[src/rtl/mux_unstriping.sv]
// Two-lane unstriping receiver: per-lane elastic FIFOs feeding a strict
// lane-0/lane-1 round-robin reader that restores the original word order.
module mux_unstriping #(
  parameter int DATA_W = 32,
  parameter int DEPTH  = 4
) (
  input  logic              clk_2f,
  input  logic              reset,
  input  logic [DATA_W-1:0] data_in0,
  input  logic              valid_in0,
  input  logic [DATA_W-1:0] data_in1,
  input  logic              valid_in1,
  output logic              ready_0,
  output logic              ready_1,
  output logic [DATA_W-1:0] data_out,
  output logic              valid_out,
  output logic              overflow_0,
  output logic              overflow_1,
  output logic              dbg_sel
);

  // Handshake: a lane word is taken on any cycle valid_inN is high; readyN
  // only advertises space. A word arriving with no space is dropped and
  // flagged sticky in overflow_N. valid_out has no back-pressure.

  localparam int PTR_W = (DEPTH > 1) ? $clog2(DEPTH) : 1;
  localparam int CNT_W = PTR_W + 1;
  localparam logic [CNT_W-1:0] FULL = CNT_W'(DEPTH);

  typedef enum logic {LANE0 = 1'b0, LANE1 = 1'b1} sel_e;

  sel_e              sel_q, sel_d;
  logic [DATA_W-1:0] data_out_q, data_out_d;
  logic              valid_out_q, valid_out_d;

  logic [PTR_W-1:0]  wr_ptr_q [2];
  logic [PTR_W-1:0]  wr_ptr_d [2];
  logic [PTR_W-1:0]  rd_ptr_q [2];
  logic [PTR_W-1:0]  rd_ptr_d [2];
  logic [CNT_W-1:0]  cnt_q    [2];
  logic [CNT_W-1:0]  cnt_d    [2];
  logic              ovf_q    [2];
  logic              ovf_d    [2];

  logic [DATA_W-1:0] mem_q [2][DEPTH];
  logic [DATA_W-1:0] din   [2];
  logic              vin   [2];
  logic              rd    [2];
  logic              wr    [2];
  logic              sel_idx;

  assign din[0]  = data_in0;
  assign din[1]  = data_in1;
  assign vin[0]  = valid_in0;
  assign vin[1]  = valid_in1;
  assign sel_idx = (sel_q == LANE1);

  // Reads come only from the selected lane; a full lane being read this
  // cycle can still accept a write because the head slot is freed.
  always_comb begin
    for (int l = 0; l < 2; l++) begin
      rd[l] = (sel_idx == l[0]) && (cnt_q[l] != '0);
      wr[l] = vin[l] && ((cnt_q[l] != FULL) || rd[l]);
    end
  end

  always_comb begin
    sel_d       = sel_q;
    data_out_d  = data_out_q;
    valid_out_d = 1'b0;
    for (int l = 0; l < 2; l++) begin
      wr_ptr_d[l] = wr_ptr_q[l];
      rd_ptr_d[l] = rd_ptr_q[l];
      cnt_d[l]    = cnt_q[l];
      ovf_d[l]    = ovf_q[l] | (vin[l] & ~wr[l]);
      if (wr[l]) wr_ptr_d[l] = wr_ptr_q[l] + PTR_W'(1);
      if (rd[l]) rd_ptr_d[l] = rd_ptr_q[l] + PTR_W'(1);
      if (wr[l] && !rd[l])      cnt_d[l] = cnt_q[l] + CNT_W'(1);
      else if (rd[l] && !wr[l]) cnt_d[l] = cnt_q[l] - CNT_W'(1);
    end
    if (rd[0] || rd[1]) begin
      data_out_d  = mem_q[sel_idx][rd_ptr_q[sel_idx]];
      valid_out_d = 1'b1;
      sel_d       = (sel_q == LANE0) ? LANE1 : LANE0;
    end
  end

  always_ff @(posedge clk_2f or posedge reset) begin
    if (reset) begin
      sel_q       <= LANE0;
      data_out_q  <= '0;
      valid_out_q <= 1'b0;
      for (int l = 0; l < 2; l++) begin
        wr_ptr_q[l] <= '0;
        rd_ptr_q[l] <= '0;
        cnt_q[l]    <= '0;
        ovf_q[l]    <= 1'b0;
      end
    end else begin
      sel_q       <= sel_d;
      data_out_q  <= data_out_d;
      valid_out_q <= valid_out_d;
      for (int l = 0; l < 2; l++) begin
        wr_ptr_q[l] <= wr_ptr_d[l];
        rd_ptr_q[l] <= rd_ptr_d[l];
        cnt_q[l]    <= cnt_d[l];
        ovf_q[l]    <= ovf_d[l];
      end
    end
  end

  // Storage needs no reset: occupancy is governed entirely by the counters.
  always_ff @(posedge clk_2f) begin
    for (int l = 0; l < 2; l++) begin
      if (wr[l]) mem_q[l][wr_ptr_q[l]] <= din[l];
    end
  end

  assign ready_0    = (cnt_q[0] != FULL);
  assign ready_1    = (cnt_q[1] != FULL);
  assign data_out   = data_out_q;
  assign valid_out  = valid_out_q;
  assign overflow_0 = ovf_q[0];
  assign overflow_1 = ovf_q[1];
  assign dbg_sel    = sel_q;

endmodule

[config.mk]
export PLATFORM = asap7
export DESIGN_NAME = mux_unstriping
export DESIGN_NICKNAME = d
export VERILOG_FILES = /design/src/rtl/mux_unstriping.sv
export SDC_FILE = /design/constraint.sdc
export NUM_CORES = 1
export LEC_CHECK = 0
export BUFFER_PORTS_ARGS = -buffer_cell BUFx2_ASAP7_75t_R
export CORE_MARGIN = 2
export CORE_UTILIZATION = 61
export CORNER = BC
export CTS_BUF_LIST = BUFx16f_ASAP7_75t_R
export CTS_CLUSTER_DIAMETER = 40
export CTS_CLUSTER_SIZE = 20
export DETAILED_ROUTE_END_ITERATION = 16
export PLACE_DENSITY = 0.89
export SETUP_SLACK_MARGIN = 2.0
export SYNTH_ARGS = -nofsm -noshare
export SYNTH_HDL_FRONTEND = slang
export SYNTH_SLANG_ARGS = --single-unit
[constraint.sdc]
# times in ps, capacitances in fF
create_clock -name clk_2f -period 288 [get_ports clk_2f]
set_clock_uncertainty 15 [all_clocks]
set_input_delay 14.4 -clock clk_2f [delete_from_list [all_inputs] [get_ports clk_2f]]
set_output_delay 14.4 -clock clk_2f [all_outputs]
set_load 5 [all_outputs]
# == Word-level counts from Yosys, hierarchy flattened ==
# Memories as Yosys holds them, arrays and structs flattened.
# Cells that the tools add are included.
# classes
n_eq_ne,2
n_mux,20
add_sub_neg,8
n_lt_le_gt_ge,6
n_reduce_logical,21
bitwise_logic,11
# op_table
cell,n
$mux W128,2
$demux W32 S2,2
$mux W32,4
$bmux W32 S2,1
$mux W3,4
$logic_and A1 B1 Y1,10
$ge A3 B3 Y1 const B,3
$not A2 Y3,3
$add A2 B1 Y2 const B,4
$add A3 B1 Y3 const B,2
$lt A3 B1 Y1 const B,2
$mux W2,3
$ne A3 B3 Y1 const B,2
$reduce_bool A3 Y1,2
$sub A3 B1 Y3 const B,2
$logic_not A1 Y1,4
$mux W1,4
$reduce_bool A2 Y1,2
$logic_or A1 B1 Y1,3
$not A1 Y1,3
$and A1 B1 Y1,2
$ge A2 B2 Y1 const B,1
$not A1 Y2,1
$or A1 B1 Y1,2
# word_totals
mem_count,1
reg_bits,50
elab_cells,80
in_bits,68
out_inout_bits,38
mem_bits_rw,256
# mem_list
memory,depth,width,rd,rd_clocked_by_memory_dff,wr,line,source
mem_q,2,128,1,0,2,45,logic [DATA_W-1:0] mem_q [2][DEPTH];

# == Depth between registers and ports, before layout ==
# Gate-level depths: netlist of the first run.
# depth
word_depth,8
depth_mapped,8
mapped_depth_nobuf,6

# == Worst setup path before layout of the first run ==
# No wires, ideal clock.
# synth_path
path_kind,register to register
startpoint,register cnt_q[0] (netlist bit)
endpoint,memory mem_q[1][75] (netlist bit)
setup_ps,15.0
arrival_time_ps,183.4
period_less_slack_ps,213.4
n_path_buf,2
stages_incl_launch_ff,7
path_slack_ps,74.6
required_time_ps,258.0
path_cell_list,DFFASRHQNx1 -> NAND2x2 -> OA31x2 -> AND3x1 -> BUFx6f -> BUFx3 -> AO21x2
# synth_rtl
element,line,source
"start, declared",40,logic [CNT_W-1:0] cnt_q [2];
"start signal, assigned by index",106,cnt_q[l] <= cnt_d[l];
"end, declared",45,

# == Final worst setup path of the first run ==
# layout_path
startpoint,"register sel_q, in the netlist dbg_sel"
endpoint,"register data_out_q[18], in the netlist data_out[18]"
# layout_via
elab_chain_cells,8
elab_cells_between_ends,13
classes_between,6 x mux; 3 x bitwise; 3 x reduce/logical; 1 x memory
# layout_rtl
element,line,source
"start, declared",32,"sel_e sel_q, sel_d;"
"start signal, assigned",100,sel_q <= sel_d;
$not A1 Y2 (not written as such),82,data_out_d = mem_q[sel_idx][rd_ptr_q[sel_idx]];
$mux W2 (not written as such) (3 in series),82,
$not A2 Y3 (not written as such),82,
$bmux W32 S2,82,
$mux W32 (not written as such) (2 in series),82,
"end signal, assigned",101,data_out_q <= data_out_d;
"end, declared",33,"logic [DATA_W-1:0] data_out_q, data_out_d;"
# Several ways; a longest one is shown, not always the timed one. The select of a mux whose other input is x is not followed.
# A chain may end at the register's enable or synchronous reset.

==> impl_results.md, run 1 <==
- Status: finished clean
- Peak VDD IR: about 12000 uV
- Number of setup buffers added after CTS: 0
- Ys Warns: 1
- Final GP Congestion: between 0.5 and 0.6
- Post-layout minimum cycle time: 282 ps
- Post-Syn Area per Cell: about 0.13 um2
- Worst path cell trace: BUFx6f -> AND2x2 -> AO21x1 -> NOR2x2 -> AO22x2
- Clock latency on the worst-skew pair: just under 60 ps
- Number of synthesized register bits: between 300 and 400
- Routed wl M3: 2.48 mm
- P_leak: ~140 nW
- Netlist cell types: 37
- # clock sinks: ~310
- CP max stage cell: DFFASRHQNx1
- Setup crit end kind: register
- Clock transition at path regs: roughly 14 ps
- Avg WL per Cell: 2.12 um
- Vias per cell: approximately 7.1
- Fin Setup TNS: 0 ps
- Post-synth design cell area: approximately 210 um2
- M2 Routed Length: roughly 1.4 mm
- CTS H-tree depth: 1
- P_sw: roughly 0.0036 W
- DP Area: between 200 and 250 um2
- Crit path max fanout: 73
- Measured slew at the worst slew-check pin: between 100 and 150 ps
- Total power: 0.00988 W
- Root Buffer Master: BUFx16f
- Max-slew violations: 0
- Num CTS Buffers: 19
- Area Growth Syn to Fin: 19.8%
- Worst Path Class, Setup: register to register
- Max Cap Viol: 0
- CP peak stage delay: ~52 ps
- Sw Ratio: ~37%
- Crit share post-route: a little over nine tenths
- Std cell rows: 67
- Global route overflow: 0
- First-pass GRT wire length: slightly above 7 mm
- Yosys top cell area share: 36.1%
- DP Wirelength: 3.03 mm
- Starting DRT DRC Count: 380
- Die area: around 500 um2
- Cts hold-fix bufs: about 350
- CP top delay family: simple AND/OR/NAND/NOR gates
- Reg area: roughly 94 um2
- Die height: 22.4 um
- Share of cells above drive strength 1: just over 40%
- RSZ-0062 raised after global routing: false
- Asr flop ratio synth: between 10% and 20%
- Register area share after synthesis: 45.3%
- DR WL M4: between 400 and 500 um
- Power share of the clock group: 12.0%
- TritonCTS clock tree: done
- Bufs and invs on worst path: 1
- Nets: between 2000 and 2500
- DRT Pass-1 Iters: 4
- Int Power: around 0.0062 W
- Post-synth top cells: DFFHQNx1 (256), AO21x1 (202), NOR2x1 (188), NAND2x1 (162), OA21x2 (132)
- Chip Width: ~22 um
- Largest net degree at the start of global routing: 74
- Cell accounting for the most synthesized area: DFFHQNx1
- Setup Viol. Count Final: 0
- FMAX: between 3 and 4 GHz
- Multi-input gate area: 97.8 um2
- Synthesized instance count: between 1500 and 2000
- Dominant synthesized flop cell: DFFHQNx1
- Hold Vio Cnt, Final: 0
- FILL cells: ~1500
- Remaining antenna violation count: 0
- DR vias: 15200
- Data arrival, critical path: roughly 300 ps
- Post-CTS sizing: 0
- Antenna diodes: 0
- Comb pwr share: between 50% and 60%
- Slew HR: about 55%
- Ports: 106
- Cell with the most instances after synthesis: DFFHQNx1
- Min-Delay Path Class: input port to register
- CTS Buffer Depth: 3
- Initial Util: between 60 and 70%
- Sequential group share of total power: a little under two fifths
- Setup crit start kind: register
- PD cells: ~40000 nW/um2
- Top cells by area, synth: DFFHQNx1 (36%), DFFASRHQNx1 (9.2%), AO21x1 (8.5%)
- Remaining DRCs: 0
- Routed WL: roughly 4.5 mm
- Port-buffer cells: 105
- Vias in the first global route: between 10000 and 15000
- Core ar.: roughly 330 um2
- Fin area: 248 um2
- Total Routing Usage GR: 10.6%
- Critical Path RT: 312 ps
==> metrics by stage <==
step	utilization [%]	hold slack [ps]	std cells	setup WS, ps
floorplan	-	2.37	1584	74.6
global placement	64.7	18.8	1751	29.1
detailed placement	64.7	19.2	1751	26.4
CTS	74.6	0.0254	2133	21.4
global route	74.6	4.84	2134	5.20
finish	74.6	5.15	2134	6.00
==> state kept, by name, indices dropped and copies added (netlist names) <==
register and count:
rd_ptr_q 4, overflow_0 1, cnt_q 6, overflow_1 1, data_out 32, dbg_sel 1
mem_q 256, valid_out 1, wr_ptr_q 4
==> cell usage in the layout (no fill, tap or decap), types with 29 or more instances in the layout <==
cell / n
OAI21x1: 66
AO221x1: 34
BUFx2: 459
DFFASRHQNx1: 50
AO21x2: 29
NOR2x1: 188
OR2x2: 67
OA21x2: 132
TIEHIx1: 50
AO21x1: 202
AND4x1: 35
DFFHQNx1: 256
INVx1: 121
NAND2x1: 162
==> routing by layer <==
| metal | GRT usage, % | vias up | share of wire, % |
|---|---|---|---|
| M1 | - | 5947 | - |
| M2 | 21.8 | 8166 | 32 |
| M3 | 24.6 | 992 | 55 |
| M4 | 2.00 | 109 | 10 |
| M5 | 2.24 | 0 | 3.4 |
| M6 | 0 | 0 | 0 |
| M7 | 0 | - | 0 |
==> path summary, 6_finish.rpt <==
kind	startpoint	end	slack [ps]	depth (start not counted)
worst max-delay path	dbg_sel	data_out[18]	6	5
worst min-delay path	data_in0[11]	mem_q[0][11]	5	6
worst max register to register	dbg_sel	data_out[18]	6	5
worst min register to register	mem_q[1][1]	mem_q[1][1]	19	1
max in group asynchronous	reset	wr_ptr_q[0]	206	8
min in group asynchronous	reset	cnt_q[2]	13	7
==> area by class of cell <==
type / count / area share, %
clock buffer: 19 / 2.46
clock inverter: 10 / 0.312
inverter: 115 / 2.05
multi-input combinational: 999 / 39.5
sequential: 306 / 37.8
tap: 134 / 1.58
tie: 50 / 0.883
timing repair buffer: 501 / 15.4
==> power groups by stage <==
stage          registers, W  logic, W  clock network, W
2_1_floorplan       0.00365   0.00419                 0
3_3_place_gp        0.00374   0.00452                 0
4_1_cts             0.00371   0.00491           0.00118
6_report            0.00372   0.00497           0.00119
3_5_place_dp        0.00376   0.00459                 0
5_1_grt             0.00376   0.00515           0.00123
==> worst min-delay path, stage by stage <==
cell    delay [ps]
BUFx2           10
BUFx2           12
BUFx2           12
BUFx2           12
BUFx2           14
AO21x1          15
==> cell families (layout without fill, tap and decap cells) <==
| logic type | after synthesis | in the layout | share of synthesized area [%] |
|---|---|---|---|
| xor+xnor | 9 | 9 | 0.698 |
| other cells | 1 | 50 | 0.0211 |
| buf+inv | 229 | 645 | 7.45 |
| flops | 306 | 306 | 45.3 |
| compound gates | 501 | 501 | 25.1 |
| simple gates | 489 | 489 | 21.4 |
No activity file was read; power rests on OpenSTA's default activity.
==> inputs of run 2 (changes only) <==
PLACE_DENSITY = 0.93   (was 0.89)
==> run 2 against run 1 <==
Compared with the run above: sequential power hardly changed; non-clock buffer count is 5 lower; setup slack better by 5.7 ps; sequential share of layout area is 0.069 points higher; hold slack worse by 3.6 ps; core utilization is 0.14 points lower; total power hardly changed; register-to-register slack better by 6 ps; critical path depth is 2 higher; via count is 0.62% higher; clock power hardly changed.
==> impl_results.md, run 2 (synthesis gave the netlist of run 1 again) <==
- TritonCTS clock tree: done
- Min-Delay Path Class: input port to async pin
- Clock latency on the worst-skew pair: between 50 and 60 ps
- Setup Viol. Count Final: 0
- Initial Util: around 62%
- Starting DRT DRC Count: ~410
- Remaining antenna violation count: 0
- Crit share post-route: about 96%
- Max Cap Viol: 0
- Cts hold-fix bufs: roughly 350
- Worst Path Class, Setup: register to register
- Total Routing Usage GR: between 10% and 20%
- CTS H-tree depth: 1
- Commonest non-fill, non-tap cells in the layout: BUFx2 (456), DFFHQNx1 (256), AO21x1 (202)
- DR vias: approximately 15000
- Power share of the clock group: about 12%
- DP Wirelength: a little under 3 mm
- Max reg flops: approximately 260
- Root Buffer Master: BUFx16f
- Clock transition at path regs: between 15 and 20 ps
- Std cell rows: 67
- Share of cells above drive strength 1: between 40 and 50%
- CP peak stage delay: just under 50 ps
- Ports: about 110
- Routed WL: 4.51 mm
- Comb pwr share: 50.5%
- Crit path max fanout: 31
- Post-Route Utilization: 74.4%
- CP max stage cell: DFFASRHQNx1
- FMAX: 3.62 GHz
- Data arrival, critical path: between 300 and 400 ps
- DR WL M4: about 530 um
- Area Growth Syn to Fin: 19.5%
- Die height: ~22 um
- Vias per cell: ~7
- Die area: 502 um2
- Setup crit end kind: register
- First-pass GRT wire length: slightly above 7 mm
- CP most frequent cell: BUFx6f
- Antenna diodes: 0
- Vias in the first global route: about 14000
- CTS Buffer Depth: 3
- Hold Vio Cnt, Final: 0
- Post-layout minimum cycle time: between 200 and 300 ps
- RSZ-0062 raised after global routing: false
- Setup crit start kind: register
- Critical Path RT: around 320 ps
- Largest net degree at the start of global routing: 70
- Max-slew violations: 0
- Num CTS Buffers: 19
- Remaining DRCs: 0
- Number of setup buffers added after CTS: 0
- Port-buffer cells: around 110
- Fin worst setup slack: around 12 ps
- Avg WL per Cell: around 2.1 um
- Worst path cell trace: BUFx6f -> OA31x2 -> AND3x2 -> BUFx6f -> NOR2x1 -> AO21x1 -> BUFx2
- Slew HR: approximately 49%
- M2 Routed Length: 1.40 mm
- DRT Pass-1 Iters: 4
- Routed wl M3: between 2 and 2.5 mm
- Nets: 2055
- Chip Width: roughly 22 um
- Final GP Congestion: 0.577
- Hold slack: between 1.5 and 2 ps
- PD cells: 40000 nW/um2
- Post-CTS sizing: 0
- Sequential group share of total power: a little under two fifths
- Setup WS pre-CTS: roughly 45 ps
- Peak VDD IR: between 10000 and 15000 uV
- Status: finished clean
- Measured slew at the worst slew-check pin: between 150 and 200 ps
- FILL cells: around 1400
- Core ar.: roughly 330 um2
- Global route overflow: 0
- Fin Setup TNS: 0 ps
- # clock sinks: 306
- P_sw: 0.00365 W
- Sw Ratio: a little under two fifths
- Commonest non-fill, non-tap cell in the layout: BUFx2
- Int Power: just over 0.006 W
- P_leak: approximately 140 nW
==> run 2: changes by cell type in the layout (fill, tap and decap cells not counted) <==
cell	previous run	this run
BUFx2	459	456
BUFx6f	19	17
INVx1	121	119
INVx8	0	1
==> run 2: through the flow <==
stage,power (W),std cells,area [um2]
after detailed placement,0.00833,1749,215
after global placement,0.00824,1749,215
after global routing,0.0101,2128,247
after CTS,0.00981,2128,247
after floorplan,0.00784,1584,209
final,0.00988,2128,247
==> run 2: power by group through the flow <==
stage	logic, W	clock network (W)	registers, W
detailed placement	0.00460	0	0.00373
global route	0.00516	0.00124	0.00373
finish	0.00499	0.00120	0.00370
global placement	0.00453	0	0.00372
CTS	0.00493	0.00119	0.00369
floorplan	0.00419	0	0.00365
==> run 2: worst max-delay path: cells and delay by family (launching register included) <==
family / cells / cell delay (ps)
AND/OR/NAND/NOR: 2 / 52
AO/OA/AOI/OAI: 2 / 61
flip-flops: 1 / 49
buffers and inverters: 3 / 64
==> run 2: cell type report <==
| cell class | count | area (um2) | share of cell area, % |
|---|---|---|---|
| multi-input cells | 999 | 97.8 | 39.6 |
| flip-flops and latches | 306 | 93.6 | 37.9 |
| repair buffers | 496 | 37.7 | 15.3 |
| clock buffers | 19 | 6.09 | 2.46 |
| inverters | 115 | 5.07 | 2.05 |
| well taps | 134 | 3.91 | 1.58 |
| tie cells | 50 | 2.19 | 0.885 |
| clock inverters | 9 | 0.831 | 0.336 |
==> run 2: layer usage <==
layer / track usage, % / up-vias / share of wire, %
M6: 0 / 0 / 0
M7: 0 / - / 0
M3: 24.3 / 1061 / 54
M1: - / 5936 / -
M4: 2.11 / 98 / 12
M2: 21.9 / 8211 / 31
M5: 1.82 / 2 / 2.6
==> run 2: worst paths after layout <==
check	cells past startpoint	endpoint	start	slack (ps)
worst max register to register	7	mem_q[0][80]	dbg_sel	12
worst min register to register	1	mem_q[1][2]	mem_q[1][2]	19
max in group asynchronous	6	data_out[25]	reset	206
min in group clk_2f	6	mem_q[0][0]	data_in0[0]	6
worst min-delay path	6	data_out[6]	reset	2
worst max-delay path	7	mem_q[0][80]	dbg_sel	12
==> inputs of run 3 (changes only) <==
MAX_ROUTING_LAYER = M5   (was not set)
clock period = 280 ps   (was 288 ps; I/O delays follow)
==> run 3 against run 2 <==
Compared with the run above: the run now ends with hold timing unresolved; sequential share of layout area is 0.12 points lower; first-iteration DRC count is 12% higher; critical path depth is 1 higher; die area stayed put; routed wire length is 2.8% higher; critical path type unchanged; maximum frequency is 2.5% higher; register-to-register slack hardly changed; final cell count is 0.23% higher; clock power is 3% higher; combinational power is 4.0% higher.
==> impl_results.md, run 3 (synthesis gave the netlist of run 1 again) <==
- Initial Util: ~62%
- DR vias: between 15000 and 20000
- Share of cells above drive strength 1: between 40 and 50%
- RSZ-0062 raised after global routing: false
- PD cells: between 40000 and 50000 nW/um2
- Largest net degree at the start of global routing: about 110
- Chip Width: approximately 22 um
- Die area: between 500 and 600 um2
- Hold Vio Cnt, Final: 8
- First-pass GRT wire length: roughly 7.3 mm
- Routed WL: about 4.6 mm
- Antenna diodes: 0
- Clock transition at path regs: 13 ps
- CTS H-tree depth: 1
- Area Growth Syn to Fin: 19.9%
- DP Area: around 220 um2
- P_leak: roughly 140 nW
- Peak VDD IR: roughly 15000 uV
- Std cell rows: 67
- Slew HR: 42.8%
- # clock sinks: around 310
- Violations in the final reports: hold timing
- Nets: about 2100
- Status: finished, violations left
- Min-Delay Path Class: input port to async pin
- Setup Viol. Count Final: 0
- Clock latency on the worst-skew pair: 58 ps
- Vias per cell: 7.15
- Avg WL per Cell: roughly 2.2 um
- Measured slew at the worst slew-check pin: ~180 ps
- Vias in the first global route: approximately 15000
- Total Routing Usage GR: between 10% and 20%
- Fin area: ~250 um2
- Max-slew violations: 0
- Setup crit start kind: register
- Starting DRT DRC Count: roughly 460
- CTS Buffer Depth: 3
- Crit share post-route: 96.3%
- DP Wirelength: around 2.9 mm
- Fin Setup TNS: 0 ps
- Worst Path Class, Setup: register to register
- Post-CTS sizing: 0
- Max reg flops: about 260
- Remaining DRCs: 0
- Final GP Congestion: 0.678
- Post-layout minimum cycle time: between 200 and 300 ps
- DRT Pass-1 Iters: 4
- TritonCTS clock tree: done
- Global route overflow: 0
- Core ar.: 332 um2
- Data arrival, critical path: ~300 ps
- Port-buffer cells: between 100 and 150
- Die height: 22.4 um
- Layout Cells excl Fill: about 2100
- Setup crit end kind: register
- Num CTS Buffers: 19
- Crit path max fanout: 15
- Critical Path RT: roughly 310 ps
- Ports: between 100 and 150
- FMAX: 3.71 GHz
- Placed Cells: between 1500 and 2000
- Commonest non-fill, non-tap cells in the layout: BUFx2 (456), DFFHQNx1 (256), AO21x1 (202)
- Post-Route Utilization: between 70% and 80%
- Commonest non-fill, non-tap cell in the layout: BUFx2
- Root Buffer Master: BUFx16f
- Hold slack: -3.72 ps
- Remaining antenna violation count: 0
- Max Cap Viol: 0
run 3: cell types whose count changed in the layout (fill, tap and decap cells not counted), sizes merged:
cell,change
BUF,+3
INV,+2
run 3: power by group:
part	internal, W	switching (W)	total (W)
Sequential	0.00316	0.000643	0.00381
Clock	0.000636	0.000603	0.00124
Combinational	0.00265	0.00254	0.00519
Total	0.00645	0.00379	0.0102
run 3: worst max-delay path, stage by stage (launching register included):
cell	delay [ps]
DFFASRHQNx1	59
NAND2x2	18
OA31x2	34
AND3x2	50
BUFx6f	27
NAND2x1	10
BUFx2	16
OAI21x1	5
BUFx2	15
run 3: metal layers:
metal | vias to the layer above | wire length, um | GRT usage [%]
M1 | 5944 | - | -
M2 | 8158 | 1450 | 22.3
M3 | 1034 | 2530 | 25.1
M4 | 112 | 502 | 2.20
M5 | 0 | 150 | 2.15
M6 | 0 | 0 | -
M7 | - | 0 | -
run 3: final cells by class:
cell class	instances	area [um2]
timing repair buffer	499	38.5
sequential	306	93.6
multi-input combinational	999	97.8
clock buffer	19	6.09
tap	134	3.91
tie	50	2.19
clock inverter	11	0.919
fill	1411	84.1
inverter	115	5.07
run 3: worst paths after layout:
check | cells after the start | slack (ps) | from | endpoint
min in group clk_2f | 5 | 4 | valid_in0 | cnt_q[4]
worst max register to register | 8 | 10 | cnt_q[0] | mem_q[1][17]
max in group asynchronous | 5 | 216 | reset | data_out[29]
worst min register to register | 1 | 20 | mem_q[1][1] | mem_q[1][1]
worst min-delay path | 5 | -4 | reset | overflow_1
worst max-delay path | 8 | 10 | cnt_q[0] | mem_q[1][17]
run 3: per-stage QoR:
step	total power, W	worst slack (ps)	hold WS, ps
CTS	0.0101	17.8	1.31
global placement	0.00850	28.8	18.7
global route	0.0105	5.77	1.16
finish	0.0102	10.3	-3.72
detailed placement	0.00860	23.1	18.8
floorplan	0.00806	66.6	1.97
run 3: repair_timing:
action	CTS	global route
setup buffers	0	0
hold buffers	351	0
hold endpoints to repair	316	0
